## src/rtl/game_round_sequencer.sv

```systemverilog
// Phase controller for the symbol-counting game.
// Runs NUM_ROUNDS rounds of GEN -> WAIT_GEN -> ANSWER -> CHECK (-> GAP), then
// stays in OVER until a new start edge. It owns the round number, the score
// and the seconds-remaining value shown on the display.
// Ports:
//   Clk100M, nReset          clock, async active-low reset
//   tick1Hz                  one-cycle pulse once per second
//   startBtn                 debounced start level (rising edge used)
//   genDone, trueCount       generator completion pulse and its count
//   userCount                player's count, sampled in CHECK
//   startGen, stopGen        one-cycle generator control pulses
//   answerOpen               high for the whole ANSWER phase
//   secondsLeft              countdown in GEN/ANSWER, 0 elsewhere
//   round, score, correct    game progress and scoring pulse
//   phase, gameOver          current state and end-of-game level
module game_round_sequencer #(
  parameter int unsigned NUM_ROUNDS     = 5,
  parameter int unsigned GEN_SECONDS    = 4,
  parameter int unsigned ANSWER_SECONDS = 5,
  parameter int unsigned GEN_TIMEOUT    = 2
) (
  input  logic       Clk100M,
  input  logic       nReset,
  input  logic       tick1Hz,
  input  logic       startBtn,
  input  logic       genDone,
  input  logic [7:0] trueCount,
  input  logic [7:0] userCount,
  output logic       startGen,
  output logic       stopGen,
  output logic       answerOpen,
  output logic [3:0] secondsLeft,
  output logic [3:0] round,
  output logic [7:0] score,
  output logic       correct,
  output logic [2:0] phase,
  output logic       gameOver
);

  localparam int unsigned CW = 8;  // count / score width
  localparam int unsigned SW = 4;  // seconds and timeout counter width
  localparam int unsigned RW = 4;  // round width

  typedef enum logic [2:0] {
    S_IDLE     = 3'd0,
    S_GEN      = 3'd1,
    S_WAIT_GEN = 3'd2,
    S_ANSWER   = 3'd3,
    S_CHECK    = 3'd4,
    S_GAP      = 3'd5,
    S_OVER     = 3'd6
  } state_e;

  state_e          state_q, state_d;
  logic [RW-1:0]   round_q, round_d;
  logic [CW-1:0]   score_q, score_d;
  logic [SW-1:0]   secs_q, secs_d;
  logic [SW-1:0]   to_cnt_q, to_cnt_d;
  logic [CW-1:0]   count_q, count_d;
  logic            done_seen_q, done_seen_d;
  logic            start_gen_q, start_gen_d;
  logic            stop_gen_q, stop_gen_d;
  logic            answer_open_q, answer_open_d;
  logic            correct_q, correct_d;
  logic            game_over_q, game_over_d;
  logic            btn_q;
  logic            start_edge;

  assign start_edge = startBtn & ~btn_q;

  // Next-state and next-output logic; pulses default low every cycle.
  always_comb begin
    state_d       = state_q;
    round_d       = round_q;
    score_d       = score_q;
    secs_d        = secs_q;
    to_cnt_d      = to_cnt_q;
    count_d       = count_q;
    done_seen_d   = done_seen_q;
    answer_open_d = answer_open_q;
    game_over_d   = game_over_q;
    start_gen_d   = 1'b0;
    stop_gen_d    = 1'b0;
    correct_d     = 1'b0;

    case (state_q)
      S_IDLE, S_OVER: begin
        // A tick in the same cycle is simply dropped: GEN starts full length.
        if (start_edge) begin
          state_d     = S_GEN;
          round_d     = RW'(1);
          score_d     = '0;
          game_over_d = 1'b0;
          secs_d      = SW'(GEN_SECONDS);
          start_gen_d = 1'b1;
          done_seen_d = 1'b0;
        end
      end
      S_GEN: begin
        // An early genDone is remembered but does not shorten the phase.
        if (genDone) begin
          count_d     = trueCount;
          done_seen_d = 1'b1;
        end
        if (tick1Hz) begin
          if (secs_q == SW'(1)) begin
            secs_d     = '0;
            stop_gen_d = 1'b1;
            to_cnt_d   = '0;
            state_d    = S_WAIT_GEN;
          end else begin
            secs_d = secs_q - SW'(1);
          end
        end
      end
      S_WAIT_GEN: begin
        if (genDone || done_seen_q || (tick1Hz && to_cnt_q == SW'(GEN_TIMEOUT - 1))) begin
          if (genDone) begin
            count_d = trueCount;
          end else if (!done_seen_q) begin
            count_d = '0;  // generator never answered
          end
          state_d       = S_ANSWER;
          answer_open_d = 1'b1;
          secs_d        = SW'(ANSWER_SECONDS);
        end else if (tick1Hz) begin
          to_cnt_d = to_cnt_q + SW'(1);
        end
      end
      S_ANSWER: begin
        if (tick1Hz) begin
          if (secs_q == SW'(1)) begin
            secs_d        = '0;
            answer_open_d = 1'b0;
            state_d       = S_CHECK;
          end else begin
            secs_d = secs_q - SW'(1);
          end
        end
      end
      S_CHECK: begin
        if (userCount == count_q) begin
          correct_d = 1'b1;
          if (score_q != {CW{1'b1}}) begin
            score_d = score_q + CW'(1);
          end
        end
        if (round_q == RW'(NUM_ROUNDS)) begin
          state_d     = S_OVER;
          game_over_d = 1'b1;
        end else begin
          state_d = S_GAP;
        end
      end
      S_GAP: begin
        if (tick1Hz) begin
          state_d     = S_GEN;
          round_d     = round_q + RW'(1);
          secs_d      = SW'(GEN_SECONDS);
          start_gen_d = 1'b1;
          done_seen_d = 1'b0;
        end
      end
      default: state_d = S_IDLE;
    endcase
  end

  // State and output registers.
  always_ff @(posedge Clk100M or negedge nReset) begin
    if (!nReset) begin
      state_q       <= S_IDLE;
      round_q       <= '0;
      score_q       <= '0;
      secs_q        <= '0;
      to_cnt_q      <= '0;
      count_q       <= '0;
      done_seen_q   <= 1'b0;
      start_gen_q   <= 1'b0;
      stop_gen_q    <= 1'b0;
      answer_open_q <= 1'b0;
      correct_q     <= 1'b0;
      game_over_q   <= 1'b0;
      btn_q         <= 1'b0;
    end else begin
      state_q       <= state_d;
      round_q       <= round_d;
      score_q       <= score_d;
      secs_q        <= secs_d;
      to_cnt_q      <= to_cnt_d;
      count_q       <= count_d;
      done_seen_q   <= done_seen_d;
      start_gen_q   <= start_gen_d;
      stop_gen_q    <= stop_gen_d;
      answer_open_q <= answer_open_d;
      correct_q     <= correct_d;
      game_over_q   <= game_over_d;
      btn_q         <= startBtn;
    end
  end

  assign startGen    = start_gen_q;
  assign stopGen     = stop_gen_q;
  assign answerOpen  = answer_open_q;
  assign secondsLeft = secs_q;
  assign round       = round_q;
  assign score       = score_q;
  assign correct     = correct_q;
  assign phase       = state_q;
  assign gameOver    = game_over_q;

endmodule

```

## config.mk

```make
export PLATFORM = ihp-sg13g2
export DESIGN_NAME = game_round_sequencer
export DESIGN_NICKNAME = d
export VERILOG_FILES = /design/src/rtl/game_round_sequencer.sv
export SDC_FILE = /design/constraint.sdc
export NUM_CORES = 1
export LEC_CHECK = 0
export BUFFER_PORTS_ARGS = -buffer_cell sg13g2_buf_2
export CAP_MARGIN = 0
export CORE_MARGIN = 20
export CORE_UTILIZATION = 56
export DETAILED_ROUTE_END_ITERATION = 6
export PLACE_DENSITY = 0.82
export SLEW_MARGIN = 30
export SYNTH_ARGS = -nofsm -noshare
export SYNTH_HDL_FRONTEND = slang
export SYNTH_SLANG_ARGS = --single-unit
export TNS_END_PERCENT = 20
```

## constraint.sdc

```tcl
create_clock -name Clk100M -period 1.7 [get_ports Clk100M]
set_input_delay 0.51 -clock Clk100M [delete_from_list [all_inputs] [get_ports Clk100M]]
set_output_delay 0.51 -clock Clk100M [all_outputs]
set_load 0.005 [all_outputs]
```

======== Yosys cells after proc, flatten, opt, wreduce, memory -nomap -nowiden ========
Cells that the tools add are included.
word-level totals
  register bits after elaboration ......... 38
  input bits .............................. 21
  output and inout bits ................... 24
  word-level logic and storage cells ...... 116
cells by class
  add/sub/neg operators ................... 4
  eq/ne operators ......................... 26
  multiplexer cells ....................... 50
  bitwise logic cells ..................... 2
  reduce and logical (&&, ||, !) cells .... 21
operator list
  cell                   count
  $mux W8                7
  $mux W4                11
  $pmux W8 S2            2
  $ne A2 B2 Y1 const B   13
  $mux W3                7
  $pmux W3 S6            1
  $pmux W4 S2            2
  $pmux W4 S4            1
  $reduce_and A4 Y1      4
  $mux W1                14
  $reduce_and A5 Y1      2
  $eq A3 B3 Y1 const B   3
  $add A4 B1 Y4 const B  2
  $add A8 B1 Y8 const B  1
  $eq A4 B1 Y1 const B   2
  $eq A8 B8 Y1           1
  $ne A8 B8 Y1 const B   1
  $reduce_bool A2 Y1     4
  $reduce_and A7 Y1      1
  $eq A3 B2 Y1 const B   2
  $pmux W1 S2            3
  $reduce_and A3 Y1      2
  $eq A4 B3 Y1 const B   1
  $reduce_bool A4 Y1     1
  13 further kinds       15

======== Logic depth before layout (Yosys ltp) ========
Gate-level depths: netlist of run 1.
  word-level depth ........................ 5
  gate-level depth with buffers ........... 7
  gate-level depth less buffers ........... 5

======== Worst setup path before layout of run 1 ========
OpenSTA, ideal clock, no wires.
  path kind ............................... input to register
  from .................................... input port userCount[6]
  to ...................................... register score_q[6] (netlist: score[6])
  library setup time ...................... 0.138 ns
  arrival time ............................ 1.244 ns
  required time ........................... 1.562 ns
  path slack .............................. 0.318 ns
  cell stages on the path ................. 6
  path buffers ............................ 1
  cell sequence ........................... xnor2_1 > nand4_1 > nor2_2 > buf_4 > nand4_1 > a221oi_1
between the ends
  cells in the longest elaborated chain, start to end .. 3
ends and longest elaborated chain
  item                         RTL line  source
  start, declared              28        input logic [7:0] userCount,
  $eq A8 B8 Y1                 142       if (userCount == count_q) begin
  $ne A2 B2 Y1 (no line)       n/a
  $reduce_and A4 Y1 (no line)  n/a
  end signal, assigned         187       score_q <= score_d;
  end, declared                56        logic [CW-1:0] score_q, score_d;
Every way passes these cells.
A chain may end at the register's enable or synchronous reset.

======== Final worst setup path of run 1 ========
  from .................................... input port tick1Hz
  to ...................................... register secs_q[2] (netlist: secondsLeft[2])
between the ends
  cells in the longest elaborated chain, start to end .. 4
  elaborated cells on any way between the ends .. 6
  those cells by class .................... eq/ne: 3; reduce/logical: 3
ends and longest elaborated chain
  item                           RTL line  source
  start, declared                24        input logic tick1Hz,
  $logic_and A1 B1 Y1            117       if (genDone || done_seen_q || (tick1Hz && to_cnt_q == SW'(GEN_TIMEOUT - 1))) begin
  $logic_or A1 B1 Y1             117
  $ne A2 B2 Y1 (no line)         n/a
  $reduce_and A5 Y1 (no line) *  n/a
  end signal, assigned           188       secs_q <= secs_d;
  end, declared                  57        logic [SW-1:0] secs_q, secs_d;
Mark *: on every way between the ends. The rest lies on a longest branch, timed or not.

==> impl_results.rst, run 1 <==
.. list-table::
   :header-rows: 1

   * - Metric
     - Value
   * - Critical Path RT
     - between 1500 and 2000 ps
   * - Max Cap Viol
     - 0
   * - Net switching power figure
     - 673 uW
   * - CP startpoint kind
     - input pin
   * - Setup Skew
     - ~4.2 ps
   * - CTS H-tree depth
     - 3
   * - Cell row count
     - 21
   * - Sink Count
     - 38
   * - Critical path fanouts, max
     - 6
   * - Worst slew margin relative to its limit
     - 83.1%
   * - Top-area cell type share of the netlist area
     - between 40% and 50%
   * - Cells after DPL
     - ~300
   * - Remaining global-route overflow
     - 0
   * - CTS resizes
     - 0
   * - Transition at the pin with the smallest max-transition slack
     - 424 ps
   * - Count of mapped cells out of synthesis
     - ~240
   * - Area Growth Syn to Fin
     - 14.4%
   * - FF-to-FF setup slack
     - 300 ps
   * - Final weighted congestion in routability-driven placement
     - around 0.52
   * - Die area
     - about 15000 um^2
   * - Status
     - completed
   * - Pre-CTS WS
     - between 70 and 80 ps
   * - Residual DRC count
     - 0
   * - Number of buffers added to fix hold violations after cts
     - 0
   * - Pin count of the biggest net entering global routing
     - 9
   * - Setup violators final
     - 0
   * - Dominant synthesized flop cell
     - sg13g2_dfrbpq_1
   * - Number of max-fanout violations in the final report
     - 0
   * - Final period demand of the worst path
     - roughly 1400 ps
   * - Cell Count, Final, Fillers Out
     - between 300 and 400
   * - Post-synthesis cell type count
     - 32
   * - Final worst-path setup slack
     - roughly 290 ps
   * - Static leakage
     - between 150 and 200 nW
   * - Combinational cell fraction of total power
     - 23.7%
   * - Width of the die
     - approximately 120 um
   * - Tap cell instance count
     - 0
   * - Synth top cells by count
     - sg13g2_dfrbpq_1 (38), sg13g2_o21ai_1 (26), sg13g2_inv_1 (20)
   * - TritonCTS Buffers
     - 9
   * - Power Density
     - just over 600 nW/um^2
   * - Final antenna-violating net count
     - 0
   * - Fmax achieved
     - between 0.7 and 0.8 GHz
   * - Post-DP HPWL
     - 5450 um
   * - Worst-skew pair later-pin latency
     - between 200 and 250 ps
   * - N_diodes
     - 0
   * - Top-level port count
     - 45
   * - Worst Reg2Reg Path Length in Cells
     - 6
   * - Worst hold margin
     - 298 ps
   * - Synth Register Bits
     - 38
   * - WL/cell
     - 23.1 um
   * - Number of iterations in the first detailed-routing pass
     - 4
   * - Register area share after synthesis
     - approximately 48%
   * - Total wire length after detailed routing
     - roughly 7100 um
   * - Via count of the routed design
     - approximately 1.9k
   * - TritonCTS clock tree
     - done
   * - Nature of the critical path endpoint
     - register
   * - Worst vdd rail ir drop
     - ~4800 uV
   * - Number of buffers inserted by post-CTS setup repair
     - 0
   * - Count of input and output buffers
     - between 40 and 50
   * - Sequential share of power
     - between 60% and 70%
   * - Tot GR Track Use
     - roughly 6.9%
   * - Class of the tightest hold or removal check
     - reg -> reg
   * - Initial core utilization
     - 58.8%
   * - Via count of the first global-routing pass
     - 1942
   * - Post-synthesis net count
     - about 260
   * - Fraction of final layout cells sized beyond drive strength 1
     - around a fifth
   * - Avg Synthesized Cell Area
     - about 16 um^2
   * - Root Buffer Master
     - sg13g2_buf_4
   * - Switching share of power
     - 24.9%
   * - Setup repair after global routing missed its margin
     - false
   * - Final Hold Fails
     - 0
   * - Part of the total power dissipated in the clock network
     - between 10 and 15%
   * - Area of the core
     - 6550 um^2
   * - Antenna violations before repair
     - 0
   * - Starting DRC count in detailed routing
     - 101
   * - TNS Setup
     - 0 ps
   * - Filler cell count in the final layout
     - 326
   * - Via density
     - 6.13
   * - First-pass GRT wire length
     - around 12000 um
   * - Post-synth top area cell
     - sg13g2_dfrbpq_1
   * - Cell count of the worst hold path
     - 2
   * - Crit Path Category
     - in -> reg
   * - Clock transition at the register clock pins on the worst setup and hold paths after CTS
     - approximately 40 ps
   * - Layout Utilization
     - about two thirds
   * - Clk buf depth
     - 2
   * - Most area-consuming cells after synthesis
     - sg13g2_dfrbpq_1 (48%), sg13g2_o21ai_1 (6.1%), sg13g2_a21oi_1 (3.8%)
   * - Netlist area before placement
     - about 3900 um^2
   * - WP data arrival
     - roughly 1500 ps
   * - Syn. warnings
     - 1
   * - Max-slew violation count
     - 0
   * - Die span in y
     - approximately 120 um
   * - Most common cell in the netlist
     - sg13g2_dfrbpq_1
   * - Share of the clock period used by the worst path
     - 82.9%
   * - Number of nets in the layout
     - ~330
   * - Internal power
     - 2.03 mW
kinds of logic after synthesis:
kind of cell    after synthesis  share of synthesized area, %
compound gates               61                          15.7
flops                        38                          48.3
buf+inv                      28                          5.41
xor+xnor                     10                          3.77
mux                           1                         0.471
simple gates                105                          26.3
state kept, by name (all words and copies together) (netlist names), 3 cells and up:
register	flops
phase	3
count_q	8
round	4
score	8
to_cnt_q	4
secondsLeft	4
worst max-delay path: stages:
cell and delay (ps):
sg13g2_buf_2 90, sg13g2_nand2_1 110, sg13g2_or2_1 180, sg13g2_a221oi_1 390, sg13g2_and3_1 210, sg13g2_nor3_1 40
power groups by stage:
stage	combinational, mW	sequential (mW)	clock [mW]
5_1_grt	0.724	1.70	0.430
4_1_cts	0.644	1.68	0.397
2_1_floorplan	0.429	1.66	0
3_3_place_gp	0.624	1.68	0
6_report	0.640	1.67	0.389
3_5_place_dp	0.642	1.69	0
layer usage:
| layer | up-vias | GRT usage, % | routed length [um] |
|---|---|---|---|
| Metal1 | 1016 | - | - |
| Metal2 | 829 | 19.4 | 4010 |
| Metal3 | 25 | 9.67 | 2920 |
| Metal4 | 0 | 0 | 129 |
| Metal5 | - | 0 | 0 |
through the flow:
stage | power, mW | instance area [um^2]
finish | 2.70 | 4410
global route | 2.86 | 4410
CTS | 2.72 | 4410
detailed placement | 2.33 | 4270
global placement | 2.30 | 4270
floorplan | 2.08 | 3850
area by class of cell:
type                    count  area [um^2]  share of cell area (%)
clock buffers               9          131                    2.96
clock inverters             2         10.9                   0.247
inverters                  20          109                    2.47
multi-input cells         177         1780                    40.5
flip-flops and latches     38         1860                    42.2
repair buffers             59          513                    11.6
worst paths after layout:
kind | from | to
setup / recovery | tick1Hz | secondsLeft[2]$_DFFE_PN0P_
hold / removal | answerOpen$_DFFE_PN0P_ | answerOpen$_DFFE_PN0P_
setup reg to reg | phase[0]$_DFFE_PN0P_ | to_cnt_q[1]$_DFFE_PN0P_
hold reg to reg | answerOpen$_DFFE_PN0P_ | answerOpen$_DFFE_PN0P_
max in group asynchronous | nReset | score[7]$_DFFE_PN0P_
min in group asynchronous | nReset | to_cnt_q[3]$_DFFE_PN0P_
cells in the final DEF, fill, tap and decap left out:
cell type	netlist	routed
sg13g2_dfrbpq_1	38	38
sg13g2_or4_2	1	1
sg13g2_inv_1	20	22
sg13g2_buf_1	4	12
sg13g2_nand3_1	7	7
sg13g2_nand2_1	10	10
sg13g2_a22oi_1	12	12
sg13g2_a21oi_1	16	16
sg13g2_nand2b_1	11	11
sg13g2_and4_1	4	4
sg13g2_a21o_1	4	4
sg13g2_and3_1	5	5
sg13g2_buf_4	1	9
sg13g2_nor2b_1	3	3
sg13g2_or3_1	4	4
sg13g2_nor2_2	1	1
sg13g2_nor4_1	6	6
sg13g2_nand2b_2	1	1
sg13g2_buf_2	1	47
sg13g2_nand3b_1	2	2
sg13g2_nand4_1	7	7
sg13g2_xor2_1	1	1
sg13g2_nor2_1	17	17
sg13g2_and2_1	13	13
sg13g2_o21ai_1	26	26
sg13g2_a221oi_1	3	3
sg13g2_xnor2_1	9	9
sg13g2_nor3_1	8	8
sg13g2_nor2b_2	3	3
sg13g2_mux2_1	1	1
sg13g2_or2_1	2	2
Power figures use the tool's default switching activity.
==> run 2, diff against run 1 <==
--- a/config.mk
+++ b/config.mk
@@ -5,12 +5,13 @@
 export SDC_FILE = /design/constraint.sdc
 export NUM_CORES = 1
 export LEC_CHECK = 0
+export ABC_AREA = 1
 export BUFFER_PORTS_ARGS = -buffer_cell sg13g2_buf_2
 export CAP_MARGIN = 0
 export CORE_MARGIN = 20
-export CORE_UTILIZATION = 56
+export CORE_UTILIZATION = 55
 export DETAILED_ROUTE_END_ITERATION = 6
-export PLACE_DENSITY = 0.82
+export PLACE_DENSITY = 0.81
 export SLEW_MARGIN = 30
 export SYNTH_ARGS = -nofsm -noshare
 export SYNTH_HDL_FRONTEND = slang
==> constraint.sdc (replaced) <==
create_clock -name Clk100M -period 1.35 [get_ports Clk100M]
set_input_delay 0.405 -clock Clk100M [delete_from_list [all_inputs] [get_ports Clk100M]]
set_output_delay 0.405 -clock Clk100M [all_outputs]
set_load 0.005 [all_outputs]
==> run 2 against run 1 <==
Effect of this change: cell area down 0.70%; first-iteration DRC count is 0.99% higher; clock power rose by 26%; critical endpoint is now to_cnt_q[0]$_DFFE_PN0P_; register-to-register slack got worse by 200 ps; largest cell class unchanged; sequential share of layout area is 0.34 points higher; worst setup slack got worse by 190 ps; combinational power increased by 66%; clock-buffer cell count unchanged; synthesized area decreased by 5.2%; cell count up 7.9%.
==> impl_results.rst, run 2 <==
.. list-table::
   :header-rows: 1

   * - Metric
     - Value
   * - Netlist area before placement
     - 3650 um^2 (-5.2%)
   * - Syn. warnings
     - 1 (unchanged)
   * - Via count of the first global-routing pass
     - 1781 (-8.3%)
   * - Most common cell after layout, fill and taps aside
     - sg13g2_buf_2
   * - WL/cell
     - 20.2 um (-13%)
   * - Power Density
     - 855 nW/um^2 (+39%)
   * - Class of the tightest hold or removal check
     - in -> reg
   * - Metal4 usage
     - 0% (unchanged)
   * - Post-synthesis cell type count
     - 23 (-28%)
   * - Worst slew margin relative to its limit
     - 89.5% (+6.4 points)
   * - Final Power
     - 3.74 mW (+38%)
   * - Compound-Gate Fraction of Synth Area
     - 8.99% (-6.7 points)
   * - GR Layer Usage Metal3
     - 10.7% (+0.99 points)
   * - Metal2 global-route usage
     - 15.7% (-3.7 points)
   * - TritonCTS Buffers
     - 9 (unchanged)
   * - Pin count of the biggest net entering global routing
     - 9 (unchanged)
   * - Die span in y
     - 122 um (-1.2%)
   * - Residual DRC count
     - 0 (unchanged)
   * - Final Hold Fails
     - 0 (unchanged)
   * - Area of the core
     - 6130 um^2 (-6.4%)
   * - Setup repair after global routing missed its margin
     - true
   * - Total wire length after detailed routing
     - 6660 um (-5.6%)
   * - Number of buffers inserted by post-CTS setup repair
     - 0 (unchanged)
   * - Synth Register Bits
     - 38 (unchanged)
   * - Share of the clock period used by the worst path
     - 92.5%
   * - Worst vdd rail ir drop
     - 13200 uV (+170%)
   * - TritonCTS clock tree
     - done
   * - Cell row count
     - 20 (-4.8%)
   * - Worst-skew pair later-pin latency
     - 220 ps (about the same)
   * - Number of max-fanout violations in the final report
     - 0 (unchanged)
   * - Top-level port count
     - 45 (unchanged)
   * - CP startpoint kind
     - register
   * - Busiest layer in global routing
     - Metal2
   * - Width of the die
     - 122 um (-1.2%)
   * - Dominant synthesized flop cell
     - sg13g2_dfrbpq_1
   * - Post-DP HPWL
     - 5320 um (-2.3%)
   * - Post-synth top area cell
     - sg13g2_dfrbpq_1
   * - Most frequent cells in the layout
     - sg13g2_buf_2 (51), sg13g2_inv_1 (39), sg13g2_nand2_1 (37), sg13g2_dfrbpq_1 (37), sg13g2_o21ai_1 (32)
   * - Final period demand of the worst path
     - 1250 ps
   * - Largest family of logic cells by synthesized area
     - simple AND/OR/NAND/NOR gates
   * - Final weighted congestion in routability-driven placement
     - 0.487 (-6.0%)
   * - Setup violators final
     - 0 (unchanged)
   * - Setup Skew
     - 5.73 ps (+1.48 ps)
   * - Area share of and/or/nand/nor cells after synthesis
     - 27.8% (+1.4 points)
   * - TNS Setup
     - 0 ps (unchanged)
   * - Fraction of final layout cells sized beyond drive strength 1
     - 21.9% (+1.6 points)
   * - Number of iterations in the first detailed-routing pass
     - 4 (unchanged)
   * - Die area
     - 14800 um^2 (-2.3%)
   * - Top-area cell type share of the netlist area
     - 50.9% (+2.6 points)
   * - Xor and xnor area share after synthesis
     - 5.16% (+1.4 points)
   * - Transition at the pin with the smallest max-transition slack
     - 264 ps (-160 ps)
   * - Remaining global-route overflow
     - 0 (unchanged)
   * - Critical path fanouts, max
     - 7 (+1)
   * - Final antenna-violating net count
     - 0 (unchanged)
   * - Sink Count
     - 38 (unchanged)
   * - Via count of the routed design
     - 1828 (-2.2%)
   * - Nature of the critical path endpoint
     - register
   * - Clock transition at the register clock pins on the worst setup and hold paths after CTS
     - 40 ps (about the same)
   * - Static leakage
     - 131 nW (-17%)
   * - Tap cell instance count
     - 0 (unchanged)
   * - CTS H-tree depth
     - 3 (unchanged)
   * - Max-slew violation count
     - 0 (unchanged)
   * - WP data arrival
     - 1340 ps (-180 ps)
   * - Avg Synthesized Cell Area
     - 14.5 um^2 (-8.6%)
   * - First-pass GRT wire length
     - 10400 um (-12%)
   * - Count of mapped cells out of synthesis
     - 252 (+3.7%)
   * - Critical Path RT
     - 1440 ps (-370 ps)
   * - Antenna violations before repair
     - 0 (unchanged)
   * - Crit Path Category
     - reg -> reg
   * - Number of nets in the layout
     - 350 (+7.4%)
   * - Count of input and output buffers
     - 44 (unchanged)
   * - Register area share after synthesis
     - 50.9% (+2.6 points)
   * - Most area-consuming cells after synthesis
     - sg13g2_dfrbpq_1 (51%), sg13g2_o21ai_1 (7.9%), sg13g2_nand2_1 (7.3%)
   * - N_diodes
     - 0 (unchanged)
   * - Fmax achieved
     - about 0.80 GHz
   * - Root Buffer Master
     - sg13g2_buf_4
   * - Status
     - completed
   * - Via density
     - 5.56 (-9.4%)
   * - Synth top cells by count
     - sg13g2_dfrbpq_1 (38), sg13g2_inv_1 (38), sg13g2_nand2_1 (37)
   * - Share of synthesized area spent on multiplexers
     - 0.497% (+0.026 points)
   * - Initial core utilization
     - 59.6% (+0.78 points)
   * - Clk buf depth
     - 2 (unchanged)
   * - Area Growth Syn to Fin
     - 19.8%
   * - Post-synthesis net count
     - 273 (+3.4%)
   * - Tot GR Track Use
     - 6.43% (-0.51 points)
   * - Starting DRC count in detailed routing
     - 102 (+0.99%)
   * - Max Cap Viol
     - 0 (unchanged)
[run 2: final cells by class]
class                   instances  area [um^2]
multi-input cells             172         1560
clock inverters                 2         10.9
flip-flops and latches         38         1860
clock buffers                   9          131
inverters                      40          227
fillers                       311         1750
repair buffers                 68          586
[run 2: path summary, 6_finish.rpt]
kind | start | endpoint | slack [ps] | cells past startpoint
setup / recovery | phase[1]$_DFFE_PN0P_ | to_cnt_q[0]$_DFFE_PN0P_ | 100 | 10
hold / removal | startBtn | btn_q$_DFF_PN0_ | 280 | 1
setup reg to reg | phase[1]$_DFFE_PN0P_ | to_cnt_q[0]$_DFFE_PN0P_ | 100 | 10
hold reg to reg | answerOpen$_DFFE_PN0P_ | answerOpen$_DFFE_PN0P_ | 290 | 2
max in group asynchronous | nReset | secondsLeft[0]$_DFFE_PN0P_ | 610 | 3
min in group asynchronous | nReset | round[3]$_DFFE_PN0P_ | 370 | 1
[run 2: timing repair]
action                     in CTS  in global routing
resized for setup               0                  4
hold endpoints to repair        0                  0
setup endpoints to repair       0                 13
hold buffers                    0                  0
[run 2: power by group]
group / internal, mW / switching (mW)
sequential: 2.01 / 0.176
combinational: 0.476 / 0.584
clock: 0.248 / 0.244
[run 2: per-stage QoR]
stage	area [um^2]	cells	hold slack (ps)	setup slack (ps)	utilization (%)
after floorplan	3650	252	269	81.1	-
after global placement	4220	318	282	26.3	68.8
after detailed placement	4220	318	288	0.497	68.8
after CTS	4360	329	265	71.8	71.2
after global routing	4380	329	249	-1.98	71.4
final	4380	329	276	102	71.4
[run 2: cell families (layout without fill, tap and decap cells)]
group	Yosys count	after routing
AOI/OAI and AO/OA	36	36
xor gates and xnor gates	13	13
buffers and inverters	42	119
DFF	38	38
muxes	1	1
and+or+nand+nor	122	122
[run 2: worst max-delay path, stage by stage, from the launching register on]
cell and delay, ps:
sg13g2_dfrbpq_2 220, sg13g2_inv_4 40, sg13g2_nor2_2 90, sg13g2_nand2_2 100, sg13g2_nor2_2 80, sg13g2_nand3_1 130, sg13g2_buf_1 110, sg13g2_o21ai_1 80
sg13g2_buf_2 130, sg13g2_nand3_1 90, sg13g2_o21ai_1 50
[run 2: routing by layer]
layer | wire (um) | up-vias | share of wire (%)
Metal2 | 3570 | 797 | 54
Metal5 | 0 | - | 0
Metal3 | 2900 | 37 | 43
Metal1 | - | 994 | -
Metal4 | 192 | 0 | 2.9
